--- src/rtl/game_sequencer.sv ---
// Round/level sequencer for the symbol-counting game: paces symbol spawns,
// tallies hits and misses, and hands level advance to the level controller.
module game_sequencer #(
    parameter int          HITS_PER_LEVEL = 10,
    parameter int          MAX_MISSES     = 3,
    parameter int          INTRO_CYCLES   = 100000000,
    parameter int          SYM_BITS       = 4,
    parameter logic [15:0] LFSR_SEED      = 16'hACE1
) (
    input  logic                Clk100M,
    input  logic                Rst,
    input  logic                start,
    input  logic                hit,
    input  logic                miss,
    input  logic                newLevel,
    input  logic                victory,
    input  logic [3:0]          curLevel,
    input  logic [31:0]         symGenMax,
    output logic                incLevel,
    output logic                spawnSym,
    output logic [SYM_BITS-1:0] symCode,
    output logic [15:0]         score,
    output logic [3:0]          missCnt,
    output logic                playing,
    output logic                gameOver,
    output logic                won,
    output logic [3:0]          levelOut
);

    typedef enum logic [2:0] {
        IDLE, INTRO, PLAY, LVL_DONE, LVL_WAIT, WIN, LOSE
    } state_t;

    localparam logic [15:0] SEED_EFF    = (LFSR_SEED == 16'h0000) ? 16'hACE1 : LFSR_SEED;
    localparam logic [31:0] INTRO_LAST  = 32'(INTRO_CYCLES - 1);
    localparam logic [15:0] HITS_TARGET = 16'(HITS_PER_LEVEL);
    localparam logic [3:0]  MISS_TARGET = 4'(MAX_MISSES);

    state_t      state_reg;
    logic [31:0] intro_cnt_reg;
    logic [31:0] spawn_timer_reg;
    logic [15:0] hit_cnt_reg;
    logic [15:0] lfsr_reg;

    logic [15:0] lfsr_next;
    logic [15:0] hit_cnt_next;
    logic [15:0] score_next;
    logic [3:0]  miss_cnt_next;
    logic [31:0] period_last;

    // Fibonacci LFSR, x^16+x^14+x^13+x^11+1, shifting toward the MSB
    assign lfsr_next[0] = lfsr_reg[15] ^ lfsr_reg[13] ^ lfsr_reg[12] ^ lfsr_reg[10];
    generate
        for (genvar gi = 1; gi < 16; gi++) begin : g_lfsr_shift
            assign lfsr_next[gi] = lfsr_reg[gi-1];
        end
    endgenerate

    always_comb begin
        period_last   = (symGenMax == 32'd0) ? 32'd0 : symGenMax - 32'd1;
        hit_cnt_next  = hit_cnt_reg;
        score_next    = score;
        miss_cnt_next = missCnt;
        if (hit) begin
            hit_cnt_next = hit_cnt_reg + 16'd1;
            if (score != 16'hFFFF)
                score_next = score + 16'd1;
        end
        if (miss && missCnt != 4'hF)
            miss_cnt_next = missCnt + 4'd1;
    end

    always_ff @(posedge Clk100M) begin
        if (Rst) begin
            state_reg       <= IDLE;
            intro_cnt_reg   <= '0;
            spawn_timer_reg <= '0;
            hit_cnt_reg     <= '0;
            lfsr_reg        <= SEED_EFF;
            incLevel        <= 1'b0;
            spawnSym        <= 1'b0;
            symCode         <= '0;
            score           <= '0;
            missCnt         <= '0;
            playing         <= 1'b0;
            gameOver        <= 1'b0;
            won             <= 1'b0;
            levelOut        <= '0;
        end else begin
            levelOut <= curLevel;
            incLevel <= 1'b0;
            spawnSym <= 1'b0;
            case (state_reg)
                IDLE: begin
                    if (start) begin
                        state_reg     <= INTRO;
                        intro_cnt_reg <= '0;
                    end
                end
                INTRO: begin
                    intro_cnt_reg <= intro_cnt_reg + 32'd1;
                    if (intro_cnt_reg == INTRO_LAST) begin
                        state_reg       <= PLAY;
                        spawn_timer_reg <= '0;
                        hit_cnt_reg     <= '0;
                        playing         <= 1'b1;
                    end
                end
                PLAY: begin
                    hit_cnt_reg <= hit_cnt_next;
                    score       <= score_next;
                    missCnt     <= miss_cnt_next;
                    // Leaving PLAY wins over a spawn that falls due on the same cycle
                    if (miss_cnt_next == MISS_TARGET) begin
                        state_reg       <= LOSE;
                        spawn_timer_reg <= '0;
                        playing         <= 1'b0;
                        gameOver        <= 1'b1;
                        won             <= 1'b0;
                    end else if (hit_cnt_next == HITS_TARGET) begin
                        state_reg       <= LVL_DONE;
                        spawn_timer_reg <= '0;
                        playing         <= 1'b0;
                    end else if (spawn_timer_reg >= period_last) begin
                        spawn_timer_reg <= '0;
                        spawnSym        <= 1'b1;
                        symCode         <= lfsr_reg[SYM_BITS-1:0];
                        lfsr_reg        <= lfsr_next;
                    end else begin
                        spawn_timer_reg <= spawn_timer_reg + 32'd1;
                    end
                end
                LVL_DONE: begin
                    incLevel  <= 1'b1;
                    state_reg <= LVL_WAIT;
                end
                LVL_WAIT: begin
                    if (victory) begin
                        state_reg <= WIN;
                        gameOver  <= 1'b1;
                        won       <= 1'b1;
                    end else if (newLevel) begin
                        state_reg     <= INTRO;
                        intro_cnt_reg <= '0;
                    end
                end
                WIN, LOSE: begin
                end
                default: state_reg <= IDLE;
            endcase
        end
    end

endmodule

--- config.mk ---
export PLATFORM = ihp-sg13g2
export DESIGN_NAME = game_sequencer
export DESIGN_NICKNAME = d
export VERILOG_FILES = /design/src/rtl/game_sequencer.sv
export SDC_FILE = /design/constraint.sdc
export NUM_CORES = 1
export LEC_CHECK = 0
export ABC_AREA = 1
export BUFFER_PORTS_ARGS = -buffer_cell sg13g2_buf_2
export CAP_MARGIN = 30
export CORE_ASPECT_RATIO = 0.5
export CORE_MARGIN = 24
export CORE_UTILIZATION = 45
export CTS_BUF_LIST = sg13g2_buf_16
export DETAILED_ROUTE_END_ITERATION = 10
export PLACE_DENSITY = 0.7
export SLEW_MARGIN = 20
export SYNTH_ARGS = -nofsm -noshare
export SYNTH_HDL_FRONTEND = slang
export SYNTH_SLANG_ARGS = --single-unit
--- constraint.sdc ---
create_clock -name Clk100M -period 6.6 [get_ports Clk100M]
set_input_delay 0 -clock Clk100M [delete_from_list [all_inputs] [get_ports Clk100M]]
set_output_delay 0 -clock Clk100M [all_outputs]
set_load 0.01 [all_outputs]
==> After elaboration in Yosys (flattened, before gate mapping) <==
Cells that the tools add are included.
{ "op_classes": {"n_addsub": 6, "mul": 0, "n_div": 0, "n_lt_le_gt_ge": 1, "n_eq_ne": 19, "n_shift": 0, "mux": 32, "n_bitwise": 7, "reduce_logical": 15} }
{ "ops": {"columns": ["operator", "n"], "rows": [
  ["$mux 32", 8],
  ["$pmux 32 s3", 1],
  ["$add 32x1->32 const B", 2],
  ["$pmux 32 s2", 1],
  ["$add 16x1->16 const B", 2],
  ["$eq 32x27->1 const B", 1],
  ["$ge 32x32->1", 1],
  ["$logic_not 32->1", 1],
  ["$mux 16", 2],
  ["$pmux 16 s2", 1],
  ["$sub 32x1->32 const B", 1],
  ["$mux 3", 6],
  ["$pmux 3 s6", 1],
  ["$eq 16x4->1 const B", 1],
  ["$ne 16x16->1 const B", 1],
  ["$ne 2x2->1 const B", 6],
  ["$eq 3x3->1 const B", 3],
  ["$reduce_and 3->1", 3],
  ["$mux 1", 8],
  ["$reduce_and 4->1", 2],
  ["$eq 3x2->1 const B", 2],
  ["$ne 3x3->1 const B", 2],
  ["$pmux 1 s2", 3],
  ["$reduce_and 5->1", 1],
  ["14 further kinds", 20]
]} }
{ "word_totals": {"regBits": 132, "latch_bits": 0, "ramBits": 0, "mem_bits_ro": 0, "input_bits": 43, "out_inout_bits": 33, "mem_count": 0} }

==> Logic depth before layout (Yosys ltp) <==
{ "depth": {"ltp_word": 7, "mapped_depth": 36} }

==> Worst setup path before layout <==
OpenSTA, ideal clock, no wires.
{ "synth_timing": {"path_type": "input-to-reg", "start": "input port symGenMax[1]", "end": "register symCode[2]", "arrival_ps": 2441, "t_required_ps": 6481, "path_slack_ps": 4039, "stages": 28, "path_buffers": 4, "path_cell_list": "nor2_2 > nand4_1 > nor3_2 > nand4_1 > nor3_2 > nand2_2 > inv_4 > nand3_1 > buf_4 > nor3_2 > nand3_1 > buf_4 > o21ai_1 > nor2_2 > nor2b_2 > nand3_1 > nor2b_1 > nand2_1 > nand2_2 > nand2_2 > nand2_2 > nand2_2 > nand2_2 > buf_8 > nand2_2 > buf_8 > nand2_2 > nor2b_2"} }
{ "synth_via": {"elab_chain_cells": 4, "word_cells_on_any_way": 5, "classes_between": "add/sub (1); order compare (1); mux (1); reduce/logical (2)"} }
{ "synth_lines": {"columns": ["item", "line", "source"], "rows": [
  ["from (decl)", "18", "input logic [31:0] symGenMax,"],
  ["$sub 32x1->32 / $logic_not 32->1 (equally long branches)", "60", "period_last = (symGenMax == 32'd0) ? 32'd0 : symGenMax - 32'd1;"],
  ["$mux 32 *", "60", null],
  ["$ge 32x32->1 *", "124", "end else if (spawn_timer_reg >= period_last) begin"],
  ["$reduce_and 4->1 (no source line) *", null, null],
  ["to (signal assigned)", "127", "symCode <= lfsr_reg[SYM_BITS-1:0];"],
  ["to (decl)", "21", "output logic [SYM_BITS-1:0] symCode,"]
]} }
Every way passes the cells marked *; elsewhere a longest branch is shown, timed or not.
A chain may end at the register's enable or synchronous reset.

==> Worst setup path in the final report <==
{ "layout_timing": {"start": "input port symGenMax[1]", "end": "register symCode[1]"} }
Same word-level chain as after synthesis.

==> flow_summary.json <==
{
  "cp-start-kind": "input pin",
  "drv_cap": 0,
  "wl_metal3_um": 9722,
  "place_congestion": 0.4822,
  "areaGrowthSynthToFinish_pct": 28.50,
  "finalHoldViolCount": 0,
  "die_area_mm2": 0.05106,
  "slowest_delay_ns": 0.27,
  "cts_buffers": 49,
  "synth_seq_cells": 128,
  "max-slew-margin-rel": 0.8991,
  "syn_area_mm2": 0.01389,
  "synth_common_cells": "184 x nand2_1, 140 x nor2_1, 130 x inv_1, 128 x dfrbpq_1, 80 x nand3_1",
  "yosysTopAreaCell": "dfrbpq_1",
  "path_class": "input pin to flip-flop",
  "ys_seq_area_frac": 0.4514,
  "clock-sinks": 128,
  "critPathMaxFanout": 8,
  "violations": "max-fanout violations",
  "critPathSlowestCell": "nand4_1",
  "num_tap_cells": 0,
  "crit_top_cell": "nand2_2",
  "drtAntennaViolNets": 0,
  "synth_cell_types": 32,
  "syn_avg_cell_area_um2": 13.38,
  "antenna_found_initial": 0,
  "worstMarginPinSlew_ns": 0.2529,
  "synthCells": 1038,
  "grtUsageTotal": 0.06708,
  "leakagePower_nw": 874.8,
  "cts_setup_buffers": 0,
  "clkLatencyLatePin_ns": 0.28,
  "path_clk_slew_ns": 0.02,
  "n_antenna_cell": 0,
  "yosysMostFrequentCell": "nand2_1",
  "drcViolationCount": 0,
  "cts_tree": "done",
  "drt_iter0_drc": 368,
  "fanout_violations": 1,
  "finalPower_mw": 2.831,
  "drive_above_1_share": 0.1242,
  "synth_top_cell_area_share": 0.4514,
  "dr.pass1.iters": 5,
  "reg2reg_slack_ns": 3.40,
  "vias": 6968,
  "cp-end-kind": "flip-flop",
  "final-max-slew-violation-count": 0,
  "cts_root_buffer": "buf_16",
  "io_pins": 76,
  "first_global_vias": 7089,
  "io_buffers": 75,
  "finClkSkew_ns": 0.004993,
  "ys_warn_count": 1,
  "clockBufferDepth": 3,
  "grt_pass1_wl_um": 41960,
  "fp-row-count": 32,
  "fmax_mhz": 302.9,
  "topRoutingLayerUsed": "Metal4",
  "rsz0062_at_grt": "no",
  "setup_viol_count_final": 0,
  "die_h_um": 172.2,
  "cp_data_arrival_time_ns": 3.46,
  "grt_max_degree": 17,
  "synthFlopType": "dfrbpq_1",
  "dp_hpwl_um": 19440,
  "worst_ep_required_time_ns": 6.76,
  "core_mm2": 0.03002,
  "status": "finished with violations",
  "wire_per_inst_um": 19.43,
  "power.density_mw_per_mm2": 158.6,
  "totalWireLength_um": 25330,
  "critPathTopFamily": "simple AND/OR/NAND/NOR gates",
  "max-vdd-ir-drop_uv": 4585,
  "die_w_um": 296.5,
  "timing.final.crit_period_ns": 3.301,
  "setup_tns_ns": 0,
  "period_share": 0.5002,
  "hold_path_class": "input pin to flip-flop",
  "overflow": 0,
  "metal4_length_um": 665,
  "htreeDepth": 5,
  "start_util": 0.4628,
  "via_per_inst": 5.344,
  "worst-path-buf-inv": 5,
  "synth_area_leaders": "dfrbpq_1 45%, nand2_1 9.6%, nor2_1 7.3%",
  "wirelength_metal2_um": 14940,
  "n_fill_cell": 1604,
  "fin_nets": 1349
}
==> kinds of logic after synthesis <==
| logic type | Yosys count | share of synthesized area |
|---|---|---|
| AND/OR/NAND/NOR | 593 | 0.3584 |
| other | 1 | 0.0005225 |
| flip-flops | 128 | 0.4514 |
| AO/OA/AOI/OAI | 114 | 0.07951 |
| XOR/XNOR | 33 | 0.03448 |
| buffers and inverters | 169 | 0.07563 |
==> cell type report <==
| cell class | count | area [um^2] | area share |
|---|---|---|---|
| clock buffers | 49 | 2223 | 0.1245 |
| inverters | 132 | 725.8 | 0.04066 |
| tie cells | 128 | 929.0 | 0.05204 |
| flip-flops and latches | 128 | 6271 | 0.3513 |
| multi-input cells | 740 | 6563 | 0.3677 |
| repair buffers | 127 | 1139 | 0.06383 |
==> through the flow <==
stage | area (um^2) | instances | hold WS (ns) | worst slack, ns | util
after floorplan | 14810 | 1165 | 0.09013 | 4.039 | -
after global placement | 15480 | 1246 | 0.1527 | 3.238 | 0.5157
after detailed placement | 15480 | 1246 | 0.1568 | 3.002 | 0.5157
after CTS | 17850 | 1304 | 0.08572 | 3.289 | 0.5947
after global routing | 17850 | 1304 | 0.1147 | 2.901 | 0.5947
final | 17850 | 1304 | 0.08998 | 3.299 | 0.5947
==> path summary, 6_finish.rpt <==
check / endpoint / startpoint / cells after the start
min reg2reg: gameOver / gameOver / 2
max reg2reg: spawn_timer_reg[31] / intro_cnt_reg[2] / 26
min: state_reg[2] / victory / 5
max: symCode[1] / symGenMax[1] / 28
==> report_power, final <==
group,internal [mW],switching [mW],total [mW]
clock network,1.07,0.345,1.42
logic,0.0899,0.232,0.322
registers,1.08,0.0124,1.09
==> what timing repair did <==
| action | in CTS | in global routing |
|---|---|---|
| gates resized for setup | 0 | 0 |
| hold endpoints to repair | 9 | 0 |
| hold buffers | 9 | 0 |
==> routing by layer <==
layer,global-route usage,up-vias
Metal5,0,-
Metal4,0,0
Metal3,0.09351,152
Metal2,0.1869,2970
Metal1,-,3846
==> worst reg2reg max path, delay by kind of cell (launching register included) <==
family / cells / stage delay [ns]
flip-flops: 1 / 0.19
AND/OR/NAND/NOR: 26 / 2.91
==> cell usage in the layout, fill, tap and decap left out, types with 11 or more instances in the layout <==
master / count
buf_1: 43
a22oi_1: 16
nor3_1: 51
nor4_1: 11
nand2_1: 184
xor2_1: 11
a21oi_1: 59
nand2_2: 20
nor2_1: 140
nor2b_1: 39
inv_1: 130
nand2b_1: 26
buf_2: 75
buf_16: 49
tiehi: 128
xnor2_1: 22
dfrbpq_1: 128
nand3_1: 80
o21ai_1: 30
Power figures use the tool's default switching activity.
